$ cat src/rtl/nn_layer_sequencer.sv
// Layer/neuron sequencer for the CORDIC NN engine: drives MAC and activation handshakes.
// Define NN_SEQ_PERF_EN to add the perf_cycles / perf_stall counter outputs.
module nn_layer_sequencer #(
    parameter int WA_W       = 12,
    parameter int MAX_LAYERS = 5
) (
    input  logic            clk,
    input  logic            rst_n,
    input  logic            start,
    input  logic [5:0]      n_in,
    input  logic [5:0]      no_layers,
    input  logic [5:0]      nl1,
    input  logic [5:0]      nl2,
    input  logic [5:0]      nl3,
    input  logic [5:0]      nl4,
    input  logic [5:0]      nl5,
    input  logic [1:0]      afl1,
    input  logic [1:0]      afl2,
    input  logic [1:0]      afl3,
    input  logic [1:0]      afl4,
    input  logic [1:0]      afl5,
    output logic            busy,
    output logic            done,
    output logic            err,
    output logic            acc_clr,
    output logic            mac_req,
    input  logic            mac_ack,
    output logic [WA_W-1:0] w_addr,
    output logic [5:0]      x_addr,
    output logic            x_bank,
    output logic            act_req,
    output logic [1:0]      act_fn,
    input  logic            act_ack,
    output logic            y_we,
    output logic [5:0]      y_addr,
    output logic            y_bank,
    output logic [2:0]      layer_idx,
    output logic            result_bank
`ifdef NN_SEQ_PERF_EN
    ,
    output logic [15:0]     perf_cycles,
    output logic [15:0]     perf_stall
`endif
);

    typedef enum logic [2:0] {
        S_IDLE, S_LOAD, S_CLR, S_MAC, S_ACT, S_WR, S_DONE
    } state_t;

    state_t state, state_nxt;

    // Entry 0 holds n_in so that fan-in of layer L is simply nl_q[L-1].
    logic [5:0] nl_q  [8];
    logic [1:0] afl_q [8];
    logic [5:0] no_layers_q;
    logic [2:0] layer;
    logic [5:0] neuron;
    logic [5:0] fan_in;
    logic [5:0] layer_size;
    logic       cfg_bad;
    logic       last_in;
    logic       last_neuron;
    logic       more_layers;

    assign fan_in      = nl_q[layer - 3'd1];
    assign layer_size  = nl_q[layer];
    assign last_in     = (x_addr == fan_in - 6'd1);
    assign last_neuron = (neuron == layer_size - 6'd1);
    assign more_layers = ({3'b000, layer} < no_layers_q);
    assign layer_idx   = (state == S_IDLE) ? 3'd0 : layer;
    assign y_addr      = neuron;

    always_comb begin
        cfg_bad = (no_layers_q == '0) || (no_layers_q > 6'(MAX_LAYERS)) || (nl_q[0] == '0);
        for (int unsigned i = 1; i < 6; i++) begin
            if ((6'(i) <= no_layers_q) && (nl_q[i] == '0)) cfg_bad = 1'b1;
        end
    end

    always_ff @(posedge clk or negedge rst_n) begin
        if (!rst_n) state <= S_IDLE;
        else        state <= state_nxt;
    end

    always_comb begin
        state_nxt = state;
        busy      = 1'b1;
        done      = 1'b0;
        acc_clr   = 1'b0;
        mac_req   = 1'b0;
        act_req   = 1'b0;
        y_we      = 1'b0;
        case (state)
            S_IDLE: begin
                busy = 1'b0;
                if (start) state_nxt = S_LOAD;
            end
            S_LOAD: state_nxt = cfg_bad ? S_DONE : S_CLR;
            S_CLR: begin
                acc_clr   = 1'b1;
                state_nxt = S_MAC;
            end
            S_MAC: begin
                mac_req = 1'b1;
                if (mac_ack && last_in) state_nxt = S_ACT;
            end
            S_ACT: begin
                act_req = 1'b1;
                if (act_ack) state_nxt = S_WR;
            end
            S_WR: begin
                y_we = 1'b1;
                if (!last_neuron)     state_nxt = S_CLR;
                else if (more_layers) state_nxt = S_LOAD;
                else                  state_nxt = S_DONE;
            end
            S_DONE: begin
                done      = 1'b1;
                state_nxt = S_IDLE;
            end
            default: state_nxt = S_IDLE;
        endcase
    end

    always_ff @(posedge clk or negedge rst_n) begin
        if (!rst_n) begin
            for (int unsigned i = 0; i < 8; i++) begin
                nl_q[i]  <= '0;
                afl_q[i] <= '0;
            end
            no_layers_q <= '0;
            layer       <= '0;
            neuron      <= '0;
            err         <= 1'b0;
            w_addr      <= '0;
            x_addr      <= '0;
            x_bank      <= 1'b0;
            y_bank      <= 1'b0;
            act_fn      <= '0;
            result_bank <= 1'b0;
        end else begin
            case (state)
                S_IDLE: if (start) begin
                    nl_q[0]     <= n_in;
                    nl_q[1]     <= nl1;
                    nl_q[2]     <= nl2;
                    nl_q[3]     <= nl3;
                    nl_q[4]     <= nl4;
                    nl_q[5]     <= nl5;
                    nl_q[6]     <= '0;
                    nl_q[7]     <= '0;
                    afl_q[0]    <= '0;
                    afl_q[1]    <= afl1;
                    afl_q[2]    <= afl2;
                    afl_q[3]    <= afl3;
                    afl_q[4]    <= afl4;
                    afl_q[5]    <= afl5;
                    afl_q[6]    <= '0;
                    afl_q[7]    <= '0;
                    no_layers_q <= no_layers;
                    err         <= 1'b0;
                    w_addr      <= '0;
                    layer       <= 3'd1;
                end
                S_LOAD: begin
                    if (cfg_bad) err <= 1'b1;
                    // Odd layers read bank 0 and write bank 1; even layers the reverse.
                    x_bank <= ~layer[0];
                    y_bank <= layer[0];
                    neuron <= '0;
                    act_fn <= afl_q[layer];
                end
                S_MAC: if (mac_ack) begin
                    w_addr <= w_addr + 1'b1;
                    x_addr <= x_addr + 1'b1;
                end
                S_WR: begin
                    if (!last_neuron)     neuron <= neuron + 6'd1;
                    else if (more_layers) layer  <= layer + 3'd1;
                end
                S_DONE: result_bank <= y_bank;
                default: ;
            endcase
            if (state_nxt == S_CLR) x_addr <= '0;
        end
    end

`ifdef NN_SEQ_PERF_EN
    always_ff @(posedge clk or negedge rst_n) begin
        if (!rst_n) begin
            perf_cycles <= '0;
            perf_stall  <= '0;
        end else if ((state == S_IDLE) && start) begin
            perf_cycles <= '0;
            perf_stall  <= '0;
        end else begin
            if (busy && (perf_cycles != '1)) perf_cycles <= perf_cycles + 16'd1;
            if (((mac_req && !mac_ack) || (act_req && !act_ack)) && (perf_stall != '1))
                perf_stall <= perf_stall + 16'd1;
        end
    end
`endif

endmodule

$ cat config.mk
export PLATFORM = asap7
export DESIGN_NAME = nn_layer_sequencer
export DESIGN_NICKNAME = d
export VERILOG_FILES = /design/src/rtl/nn_layer_sequencer.sv
export SDC_FILE = /design/constraint.sdc
export NUM_CORES = 1
export LEC_CHECK = 0
export BUFFER_PORTS_ARGS = -buffer_cell BUFx2_ASAP7_75t_R
export CORE_ASPECT_RATIO = 0.5
export CORE_MARGIN = 1.5
export CORE_UTILIZATION = 60
export CORNER = BC
export DETAILED_ROUTE_END_ITERATION = 16
export PLACE_DENSITY_LB_ADDON = 0.08
export RECOVER_POWER = 100
export SKIP_LAST_GASP = 1
export SYNTH_ARGS = -nofsm -noshare
export SYNTH_HDL_FRONTEND = slang
export SYNTH_SLANG_ARGS = --single-unit
$ cat constraint.sdc
# times in ps, capacitances in fF
create_clock -name clk -period 930 [get_ports clk]
set_clock_uncertainty 10 [all_clocks]
set_input_delay 93 -clock clk [delete_from_list [all_inputs] [get_ports clk]]
set_output_delay 93 -clock clk [all_outputs]
set_load 3 [all_outputs]
==> summary.log, run 1 <==
[outcome] status complete, no violations
[cells_and_area] Final Instance Area 93.8 sq um
[critical_path] kind of capture point of the worst setup path flip-flop
[critical_path] CP Data Arrival Time 560 ps
[sta] number of hold violations in the final report 0
[die] area enclosed by the die boundary 219 sq um
[die] starting utilization of the core area 61.3%
[synth] async set-reset flop share out of synthesis 100%
[die] Placeable Area 133 sq um
[synth] top cells by count, synth DFFASRHQNx1_ASAP7_75t_R, AO21x1_ASAP7_75t_R, INVx1_ASAP7_75t_R
[synth] cells taking the most area after synthesis DFFASRHQNx1_ASAP7_75t_R, AO21x1_ASAP7_75t_R, NOR2x1_ASAP7_75t_R
[synth] top cell type by total area after synthesis DFFASRHQNx1_ASAP7_75t_R
[routing] via count of the routed design 6,222
[global_route] GRT Util Overall 10.0%
[routing] antenna viol nets, final 0
[routing] DRC violation count after routing 0
[clocking] CTS Hold Bufs 0
[placement] detailed-placement wirelength estimate 1.40 mm
[die] Rows 30
[cells_and_area] Nets 825
[synth] simple logic cell fraction of the synthesized area 26.6%
[synth] fraction of the mapped netlist area in adder cells 0.321%
[sta] shortest period the worst path allows 534 ps
[die] number of top-level pins 96
[routing] total wire length 1.82 mm
[cells_and_area] Area growth syn-to-layout 14.8%
[synth] number of library cell types mapped by synthesis 41
[clocking] clock transition time at the flip-flop clock pins of the worst setup and hold paths 20 ps
[synth] dominant combinational cell family by area after synthesis simple AND/OR/NAND/NOR gates
[global_route] largest net degree at the start of global routing 58
[routing] length of the first detailed-routing pass in iterations 4
[sta] Rel. slew slack 34.2%
[cells_and_area] sequential standard cell area 33.4 sq um
[critical_path] cell repeated most along the worst path OR4x1_ASAP7_75t_R
[sta] setup repair after global routing missed its margin no
[critical_path] CP Launch Type flip-flop
[sta] max-slew violations 0
[clocking] Root Buffer Master BUFx4_ASAP7_75t_R
[sta] total setup violations reported at the end of the flow 0
[pwr] leakage component of the power 47.9 nW
[critical_path] critical-path maximum fanout 36
[synth] total of flip-flops plus latches after synthesis 88
[cells_and_area] footprint of the multi-input gates 42.7 sq um
[die] Die Y-Extent 11.3 um
[synth] Yosys warnings 1
[cells_and_area] proportion of layout cells with a drive suffix above 1 28.7%
[placement] instance area after placement 91.7 sq um
[worst_hold_path] type of the worst min-delay path reg2reg
[routing] routed length per instance 2.19 um
[global_route] global-route wire length before repair 2.85 mm
[global_route] vias in the first global route 5,493
[synth] synthesized-area fraction occupied by xor and xnor cells 3.53%
[synth] Mapped Area 81.7 sq um
[placement] placer's final routability congestion estimate 0.615
[die] die boundary width 19.5 um
[routing] DR vias/cell 7.47
[clocking] clock tree from TritonCTS done
[pwr] Worst VDD drop 4.09 mV
[synth] post-synthesis compound-gate area fraction 21.7%
[placement] total of buffers placed on input and output ports 95
[cells_and_area] Antenna Cells 0
[critical_path] category of the critical setup timing path reg2reg
[synth] Post-Syn Area per Cell 0.135 sq um
[critical_path] library cell contributing the largest single delay on the critical path DFFASRHQNx1_ASAP7_75t_R
[clocking] total CTS buffers 9
[global_route] aggregate global routing overflow 0
[critical_path] critical path, cell by cell INVx1, OA211x2, OR4x1, AO21x1, OR4x1, XOR2x2, OR5x1, NAND3x2, AND3x2
[synth] area share of the largest cell type after synthesis 40.8%
[critical_path] required time reported for the critical path endpoint 956 ps
[flow_run] # Max-Cap Violations 0
[clocking] level count of the clock H-tree 3
[sta] part of the cycle the worst path needs 57.4%
[clocking] Resize count post-CTS 0
[critical_path] worst stage delay on the critical path 126 ps
[sta] Achievable Freq 1870 MHz
[synth] gate count after technology mapping 607
[clocking] clock latency at the later pin of the worst-skew pair 49 ps
[routing] initial drt markers 243
[clocking] maximum root-to-sink buffer count 2
[cells_and_area] fill cell total of the finished layout 731
[synth] most common cell in the netlist DFFASRHQNx1_ASAP7_75t_R
[clocking] number of buffers added for setup after CTS 0
[sta] actual transition at the worst max-transition pin 211 ps
[synth] leading register cell type out of synthesis DFFASRHQNx1_ASAP7_75t_R
[synth] sequential-to-total area share from yosys stat 40.8%
[sta] sum of negative setup slack 0 ps
[clocking] Clock Sinks 88
[pwr] P per Cell Area 10,200 nW/um^2
-- per-layer routing --
layer  global-route usage, %  wire, um  up-vias
M5                      1.94        51        2
M6                         0         0        0
M4                      3.58       264       63
M1                         -         -     2318
M7                         0         0        -
M2                      26.3       715     3308
M3                      17.5       791      531
-- flip-flops by register name, summed over array words and instances (netlist names) --
| register | flops |
|---|---|
| y_bank | 1 |
| nl_q | 36 |
| no_layers_q | 6 |
| x_bank | 1 |
| x_addr | 6 |
| afl_q | 10 |
| w_addr | 12 |
| y_addr | 6 |
| state | 3 |
| result_bank | 1 |
| err | 1 |
| layer | 3 |
| act_fn | 2 |
-- stage by stage --
step | total power (W) | setup slack, ps | hold WS [ps] | utilization, % | cells
final | 0.000955 | 396 | 30.6 | 70.3 | 833
after global routing | 0.000986 | 381 | 32.0 | 70.3 | 833
after CTS | 0.000951 | 444 | 30.8 | 70.3 | 833
after detailed placement | 0.000847 | 448 | 30.6 | 68.7 | 817
after global placement | 0.000840 | 453 | 28.4 | 68.7 | 817
after floorplan | 0.000773 | 581 | 27.2 | - | 694
-- cell families (layout without fill, tap and decap cells) --
logic type                 count (synthesis)  count (layout)
AOI/OAI and AO/OA                        161             161
xor gates and xnor gates                  18              18
adders and majority gates                  2               2
buffers and inverters                     99             178
DFF                                       88              88
other                                      1              88
and+or+nand+nor                          238             238
-- layout make-up --
class / instances / area share (%)
multi-input combinational: 419 / 45.5
clock inverter: 2 / 0.202
tap: 60 / 1.87
tie: 88 / 4.10
timing repair buffer: 98 / 7.63
clock buffer: 14 / 2.10
inverter: 64 / 3.00
sequential: 88 / 35.6
-- worst paths after layout --
check,from,to,slack (ps),depth (start not counted)
max reg2reg,layer[0]$_DFFE_PN0P_,x_addr[5]$_DFFE_PN0P_,396,9
min in group asynchronous,rst_n,result_bank$_DFFE_PN0P_,48,1
min,err$_DFFE_PN0P_,err$_DFFE_PN0P_,31,1
max,layer[0]$_DFFE_PN0P_,x_addr[5]$_DFFE_PN0P_,396,9
min reg2reg,err$_DFFE_PN0P_,err$_DFFE_PN0P_,31,1
max in group asynchronous,rst_n,nl_q[29]$_DFFE_PN0P_,740,2
-- critical path, delay by kind of cell (launching register included) --
family	cells	cell delay [ps]
xor gates and xnor gates	1	21
AOI/OAI and AO/OA	2	87
buffers and inverters	1	99
DFF	1	126
and+or+nand+nor	5	169
-- cell usage in the layout, fill, tap and decap left out, drive strengths merged, types with 13 or more instances in the layout --
cell type | netlist | final
AO21 | 75 | 75
DFFASRHQN | 88 | 88
OA211 | 16 | 16
NOR2 | 50 | 50
OAI21 | 18 | 18
XNOR2 | 15 | 15
AND2 | 31 | 31
NAND2 | 40 | 40
TIEHI | 1 | 88
BUF | 35 | 112
AND3 | 49 | 49
INV | 64 | 66
OR3 | 26 | 26
OA21 | 13 | 13
OR2 | 14 | 14
-- where the power goes --
group	switching [W]	internal (W)
registers	0.0000780	0.000216
logic	0.000272	0.000283
clock network	0.0000510	0.0000560
Note: power is estimated with default switching activity, not from simulation.
==> run 2, diff against run 1 <==
--- a/config.mk
+++ b/config.mk
@@ -8,7 +8,7 @@
 export BUFFER_PORTS_ARGS = -buffer_cell BUFx2_ASAP7_75t_R
 export CORE_ASPECT_RATIO = 0.5
 export CORE_MARGIN = 1.5
-export CORE_UTILIZATION = 60
+export CORE_UTILIZATION = 53
 export CORNER = BC
 export DETAILED_ROUTE_END_ITERATION = 16
 export PLACE_DENSITY_LB_ADDON = 0.08
==> constraint.sdc (replaced) <==
# times in ps, capacitances in fF
create_clock -name clk -period 470 [get_ports clk]
set_clock_uncertainty 10 [all_clocks]
set_input_delay 47 -clock clk [delete_from_list [all_inputs] [get_ports clk]]
set_output_delay 47 -clock clk [all_outputs]
set_load 3 [all_outputs]
==> run 2 against run 1 <==
Compared with the run above: fmax grew 28%; via count grew 2.6%; combinational power grew 100%; die area rose by 10%; non-clock buffer count increased by 40; clock power up 71%; core utilization shrank 6.3 points; largest power group unchanged.
==> summary.log, run 2 (synthesis results as in run 1) <==
[clocking] clock tree from TritonCTS done
[clocking] clock transition time at the flip-flop clock pins of the worst setup and hold paths 22 ps
[die] starting utilization of the core area 54.1%
[pwr] combinational fraction of design power 59.4%
[die] number of top-level pins 96
[global_route] aggregate global routing overflow 0
[flow_run] # Max-Cap Violations 0
[sta] sum of negative setup slack 0 ps
[routing] DR vias/cell 7.28
[die] area enclosed by the die boundary 242 sq um
[pwr] switching power share of the total 43.2%
[routing] DRC violation count after routing 0
[cells_and_area] Nets 865
[routing] antenna viol nets, final 0
[routing] initial drt markers 210
[cells_and_area] sequential standard cell area 33.4 sq um
[cells_and_area] fill cell total of the finished layout 833
[sta] total setup violations reported at the end of the flow 0
[die] Rows 32
[die] Die Y-Extent 11.8 um
[sta] shortest period the worst path allows 418 ps
[worst_hold_path] launch instance of the worst min-delay path nl1[3]
[critical_path] category of the critical setup timing path reg2reg
[sta] setup repair after global routing missed its margin no
[pwr] leakage component of the power 49.6 nW
[cells_and_area] register ranked first by flip-flop count nl_q
[cells_and_area] commonest cells after routing, fill and taps aside BUFx2_ASAP7_75t_R, DFFASRHQNx1_ASAP7_75t_R, TIEHIx1_ASAP7_75t_R
[sta] max-slew violations 0
[critical_path] critical-path maximum fanout 33
[clocking] total CTS buffers 9
[placement] detailed-placement wirelength estimate 1.40 mm
[global_route] GRT Util Overall 9.42%
[critical_path] kind of capture point of the worst setup path flip-flop
[placement] placer's final routability congestion estimate 0.582
[global_route] largest net degree at the start of global routing 64
[critical_path] CP Launch Type flip-flop
[die] Placeable Area 151 sq um
[critical_path] CP Data Arrival Time 444 ps
[routing] total wire length 1.89 mm
[worst_hold_path] type of the worst min-delay path in2reg
[pwr] sequential cell fraction of total power 30.8%
[routing] via count of the routed design 6,383
[pwr] fraction of power consumed by the clock network 9.8%
[clocking] maximum root-to-sink buffer count 2
[cells_and_area] most frequent standard cell in the layout excluding fill and tap cells BUFx2_ASAP7_75t_R
[routing] length of the first detailed-routing pass in iterations 4
[cells_and_area] flip-flop count of the largest register, all copies and words added 36
[sta] part of the cycle the worst path needs 88.8%
[global_route] vias in the first global route 5,635
[clocking] Root Buffer Master BUFx4_ASAP7_75t_R
[placement] placed instance count 824
[sta] number of hold violations in the final report 0
[cells_and_area] proportion of layout cells with a drive suffix above 1 32.2%
[cells_and_area] footprint of the multi-input gates 42.7 sq um
[cells_and_area] Area growth syn-to-layout 18.3%
[cells_and_area] registers with the most flip-flops nl_q: 36 flops, w_addr: 12 flops, afl_q: 10 flops
[pwr] Int Pwr 0.00106 W
[critical_path] start point of the critical path layer[1]$_DFFE_PN0P_
[pwr] overall power after layout 0.00186 W
[sta] actual transition at the worst max-transition pin 217 ps
[pwr] P per Cell Area 19,300 nW/um^2
[global_route] global-route wire length before repair 2.95 mm
[sta] worst hold-check slack 5.82 ps
[outcome] status complete, no violations
[placement] total of buffers placed on input and output ports 95
[cells_and_area] Antenna Cells 0
[clocking] level count of the clock H-tree 3
[sta] Achievable Freq 2400 MHz
[critical_path] required time reported for the critical path endpoint 496 ps
[pwr] Worst VDD drop 4.17 mV
[clocking] Clock Sinks 88
[die] die boundary width 20.6 um
[critical_path] critical register-to-register path startpoint layer[1]$_DFFE_PN0P_
[cells_and_area] final cell count without fillers 877
[sta] Rel. slew slack 32.3%
[clocking] clock latency at the later pin of the worst-skew pair 51 ps
[routing] routed length per instance 2.16 um
[pwr] switching power of the nets 0.000805 W
run 2: power by group through the flow:
stage	clock network, W	registers [W]	logic [W]
after CTS	0.000184	0.000571	0.00110
after global routing	0.000192	0.000582	0.00115
final	0.000183	0.000574	0.00111
after global placement	0	0.000580	0.00109
after floorplan	0	0.000540	0.000990
after detailed placement	0	0.000578	0.00109
run 2: cell type report:
class,count,share of cell area [%]
multi-input cells,419,44.1
flip-flops and latches,88,34.5
repair buffers,138,10.5
tie cells,88,3.98
inverters,64,2.91
well taps,64,1.93
clock buffers,10,1.19
clock inverters,6,0.814
run 2: critical path: stages, from the launching register on:
cell and delay, ps:
DFFASRHQNx1_ASAP7_75t_R 65, BUFx6f_ASAP7_75t_R 31, INVx1_ASAP7_75t_R 57, AOI21x1_ASAP7_75t_R 20, AO32x1_ASAP7_75t_R 34, OR2x2_ASAP7_75t_R 20
OR4x1_ASAP7_75t_R 28, XOR2x2_ASAP7_75t_R 22, OR5x1_ASAP7_75t_R 52, NAND3x2_ASAP7_75t_R 29, AND3x2_ASAP7_75t_R 25
run 2: worst paths after layout:
| kind | slack, ps | end | cells after the start |
|---|---|---|---|
| min in group asynchronous | 14 | result_bank$_DFFE_PN0P_ | 1 |
| hold / removal | 6 | nl_q[39]$_DFFE_PN0P_ | 3 |
| hold reg to reg | 33 | err$_DFFE_PN0P_ | 1 |
| max in group asynchronous | 320 | nl_q[27]$_DFFE_PN0P_ | 2 |
| setup reg to reg | 52 | x_addr[3]$_DFFE_PN0P_ | 10 |
| setup / recovery | 52 | x_addr[3]$_DFFE_PN0P_ | 10 |
run 2: layer usage:
layer	vias to the layer above	routed length [um]	GRT usage (%)	part of all wire [%]
M7	-	0	0.0731	0
M6	0	0	0.0500	0
M5	0	53	2.05	2.8
M4	56	208	2.67	11
M3	417	815	16.7	43
M2	3512	814	24.7	43
M1	2398	-	-	-
run 2: what timing repair did:
action	4_1_cts	5_1_grt
gates resized for setup	0	0
setup buffers	0	0
hold endpoints to repair	37	0
hold buffers	37	0
run 2: per-stage QoR:
stage	area [sq um]	setup slack (ps)	util, %
final	96.7	52.5	64.0
after global routing	96.7	42.5	64.0
after CTS	96.9	82.0	64.1
after detailed placement	92.2	85.8	61.0
after global placement	92.2	89.8	61.0
after floorplan	85.5	158	-
==> run 3, diff against run 2 <==
--- a/config.mk
+++ b/config.mk
@@ -5,13 +5,15 @@
 export SDC_FILE = /design/constraint.sdc
 export NUM_CORES = 1
 export LEC_CHECK = 0
+export ABC_AREA = 1
 export BUFFER_PORTS_ARGS = -buffer_cell BUFx2_ASAP7_75t_R
 export CORE_ASPECT_RATIO = 0.5
 export CORE_MARGIN = 1.5
 export CORE_UTILIZATION = 53
 export CORNER = BC
+export CTS_CLUSTER_DIAMETER = 10
 export DETAILED_ROUTE_END_ITERATION = 16
-export PLACE_DENSITY_LB_ADDON = 0.08
+export PLACE_DENSITY = 0.85
 export RECOVER_POWER = 100
 export SKIP_LAST_GASP = 1
 export SYNTH_ARGS = -nofsm -noshare
==> run 3 against run 2 <==
Compared with the run above: register-to-register slack gained 20 ps; total power grew 5.3%; sequential share of layout area shrank 2.5 points; non-clock buffer count shrank 15; critical endpoint is now x_addr[4]$_DFFE_PN0P_.
==> summary.log, run 3 <==
[cells_and_area] registers with the most flip-flops nl_q: 36 flops, w_addr: 12 flops, afl_q: 10 flops
[critical_path] critical path, cell by cell INVx4, NOR2x1, AOI22x1, AOI21x1, OAI21x1, AOI21x1, NOR2x1, NOR2x1, NOR2x2, NAND3x1, OAI21x1, NOR2x1, AOI21x1
[cells_and_area] commonest cells after routing, fill and taps aside BUFx2_ASAP7_75t_R, INVx1_ASAP7_75t_R, DFFASRHQNx1_ASAP7_75t_R, TIEHIx1_ASAP7_75t_R, NOR2x1_ASAP7_75t_R
[global_route] largest net degree at the start of global routing 64
[synth] sequential-to-total area share from yosys stat 36.5%
[cells_and_area] register ranked first by flip-flop count nl_q
[placement] placer's final routability congestion estimate 0.597
[pwr] P per Cell Area 18,800 nW/um^2
[die] die boundary width 21.6 um
[synth] most common cell in the netlist INVx1_ASAP7_75t_R
[pwr] overall power after layout 0.00196 W
[synth] Yosys warnings 1
[clocking] clock transition time at the flip-flop clock pins of the worst setup and hold paths 22 ps
[sta] total setup violations reported at the end of the flow 0
[routing] total wire length 2.10 mm
[sta] sum of negative setup slack 0 ps
[sta] shortest period the worst path allows 397 ps
[cells_and_area] flip-flop count of the largest register, all copies and words added 36
[synth] Post-Syn Area per Cell 0.128 sq um
[die] starting utilization of the core area 55.4%
[clocking] Clock Sinks 88
[critical_path] category of the critical setup timing path reg2reg
[pwr] switching power share of the total 50.7%
[critical_path] cell repeated most along the worst path NOR2x1_ASAP7_75t_R
[sta] number of hold violations in the final report 0
[cells_and_area] Nets 956
[cells_and_area] fill cell total of the finished layout 872
[die] Die Y-Extent 12.3 um
[clocking] Root Buffer Master BUFx4_ASAP7_75t_R
[sta] Rel. slew slack 27.6%
[synth] cells taking the most area after synthesis DFFASRHQNx1_ASAP7_75t_R, NOR2x1_ASAP7_75t_R, AO21x1_ASAP7_75t_R
[die] Rows 33
[synth] leading register cell type out of synthesis DFFASRHQNx1_ASAP7_75t_R
[synth] async set-reset flop share out of synthesis 100%
[synth] top cell type by total area after synthesis DFFASRHQNx1_ASAP7_75t_R
[clocking] Resize count post-CTS 0
[clocking] maximum root-to-sink buffer count 2
[die] area enclosed by the die boundary 265 sq um
[sta] Achievable Freq 2520 MHz
[pwr] Int Pwr 0.000967 W
[placement] detailed-placement wirelength estimate 1.64 mm
[synth] total of flip-flops plus latches after synthesis 88
[sta] part of the cycle the worst path needs 84.5%
[routing] length of the first detailed-routing pass in iterations 4
[clocking] clock latency at the later pin of the worst-skew pair 50 ps
[placement] total of buffers placed on input and output ports 95
[worst_hold_path] type of the worst min-delay path in2reg
[pwr] switching power of the nets 0.000996 W
[sta] max-slew violations 0
[pwr] leakage component of the power 53.5 nW
[flow_run] # Max-Cap Violations 0
[global_route] vias in the first global route 6,362
[cells_and_area] Area growth syn-to-layout 14.0%
[synth] area share of the largest cell type after synthesis 36.5%
[cells_and_area] most frequent standard cell in the layout excluding fill and tap cells BUFx2_ASAP7_75t_R
[clocking] total CTS buffers 9
[outcome] status complete, no violations
[routing] DR vias/cell 7.27
[routing] DRC violation count after routing 0
[routing] initial drt markers 217
[critical_path] required time reported for the critical path endpoint 496 ps
[pwr] Worst VDD drop 4.92 mV
[synth] Mapped Area 91.5 sq um
[die] number of top-level pins 96
[routing] antenna viol nets, final 0
[pwr] fraction of power consumed by the clock network 8.9%
[critical_path] kind of capture point of the worst setup path flip-flop
[synth] top cells by count, synth INVx1_ASAP7_75t_R, DFFASRHQNx1_ASAP7_75t_R, NOR2x1_ASAP7_75t_R
[clocking] clock tree from TritonCTS done
[critical_path] CP Data Arrival Time 423 ps
[pwr] combinational fraction of design power 63.4%
[critical_path] library cell contributing the largest single delay on the critical path DFFASRHQNx1_ASAP7_75t_R
[critical_path] critical-path maximum fanout 28
[sta] setup repair after global routing missed its margin no
[clocking] level count of the clock H-tree 3
[pwr] sequential cell fraction of total power 27.6%
[placement] instance area after placement 102 sq um
[sta] actual transition at the worst max-transition pin 232 ps
[global_route] aggregate global routing overflow 0
[global_route] GRT Util Overall 9.62%
[global_route] global-route wire length before repair 3.27 mm
[synth] number of library cell types mapped by synthesis 40
[cells_and_area] Final Instance Area 104 sq um
[routing] routed length per instance 2.16 um
[cells_and_area] Antenna Cells 0
[clocking] number of buffers added for setup after CTS 0
[die] Placeable Area 165 sq um
[cells_and_area] proportion of layout cells with a drive suffix above 1 23.1%
[critical_path] worst stage delay on the critical path 81 ps
[critical_path] CP Launch Type flip-flop
[routing] via count of the routed design 7,043
[synth] gate count after technology mapping 713
## run 3: changes by cell type in the layout (fill, tap and decap cells not counted), moves of 15 or more
| cell | change |
|---|---|
| OA211x2_ASAP7_75t_R | -15 |
| NAND2x1_ASAP7_75t_R | +26 |
| OAI21x1_ASAP7_75t_R | +15 |
| BUFx2_ASAP7_75t_R | -19 |
| AND3x1_ASAP7_75t_R | +20 |
| OR3x1_ASAP7_75t_R | -26 |
| NOR2x1_ASAP7_75t_R | +30 |
| INVx1_ASAP7_75t_R | +41 |
| AOI21x1_ASAP7_75t_R | +31 |
## run 3: path summary, 6_finish.rpt
path | depth (start not counted) | slack (ps) | start | end
max in group asynchronous | 2 | 318 | rst_n | nl_q[43]$_DFFE_PN0P_
worst min-delay path | 3 | 7 | nl1[3] | nl_q[39]$_DFFE_PN0P_
worst max register to register | 13 | 73 | layer[0]$_DFFE_PN0P_ | x_addr[4]$_DFFE_PN0P_
worst min register to register | 1 | 30 | x_bank$_DFFE_PN0P_ | x_bank$_DFFE_PN0P_
min in group asynchronous | 1 | 18 | rst_n | w_addr[6]$_DFFE_PN0P_
worst max-delay path | 13 | 73 | layer[0]$_DFFE_PN0P_ | x_addr[4]$_DFFE_PN0P_
## run 3: stage by stage
stage,std cells,util (%),setup WS (ps),hold WS (ps)
2_1_floorplan,800,-,174,20.1
3_3_place_gp,937,61.6,106,29.0
3_5_place_dp,937,61.6,100,30.0
4_1_cts,969,63.4,96.1,6.50
5_1_grt,969,63.2,68.1,5.84
6_report,969,63.2,72.9,7.46
## run 3: critical path, delay by kind of cell (launching register included)
kind                   cells  cell delay [ps]
AO/OA/AOI/OAI              6              106
buffers and inverters      1               43
AND/OR/NAND/NOR            6              124
flip-flops                 1               81
## run 3: logic make-up after synthesis
logic type | share of synthesized area, %
other | 0.0478
flip-flops | 36.5
buffers and inverters | 9.27
XOR/XNOR | 3.55
AND/OR/NAND/NOR | 28.0
AO/OA/AOI/OAI | 22.7
## run 3: power by group through the flow
stage / Combinational [W] / Sequential, W / Clock (W)
floorplan: 0.00115 / 0.000504 / 0
global placement: 0.00123 / 0.000545 / 0
detailed placement: 0.00125 / 0.000546 / 0
CTS: 0.00125 / 0.000538 / 0.000175
global route: 0.00130 / 0.000547 / 0.000182
finish: 0.00125 / 0.000542 / 0.000176
## run 3: final cells by class
cell class | count | area [sq um] | area share, %
Tie cell | 88 | 3.85 | 3.69
Sequential cell | 88 | 33.4 | 32.0
Timing Repair Buffer | 123 | 9.08 | 8.71
Inverter | 110 | 4.99 | 4.78
Clock inverter | 5 | 0.671 | 0.643
Tap cell | 66 | 1.92 | 1.84
Clock buffer | 10 | 1.15 | 1.10
Multi-Input combinational cell | 479 | 49.3 | 47.3
## run 3: routing by layer
| layer | wire length, um | track usage [%] | vias up |
|---|---|---|---|
| M1 | - | - | 2607 |
| M2 | 771 | 24.5 | 3775 |
| M3 | 930 | 17.6 | 583 |
| M4 | 311 | 2.62 | 76 |
| M5 | 79 | 2.51 | 2 |
| M6 | 3 | 0 | 0 |
| M7 | 0 | 0 | - |
## run 3: repair_timing
action	4_1_cts	5_1_grt
endpoints found under the setup margin	0	0
endpoints found under the hold margin	17	0
hold buffers	17	0
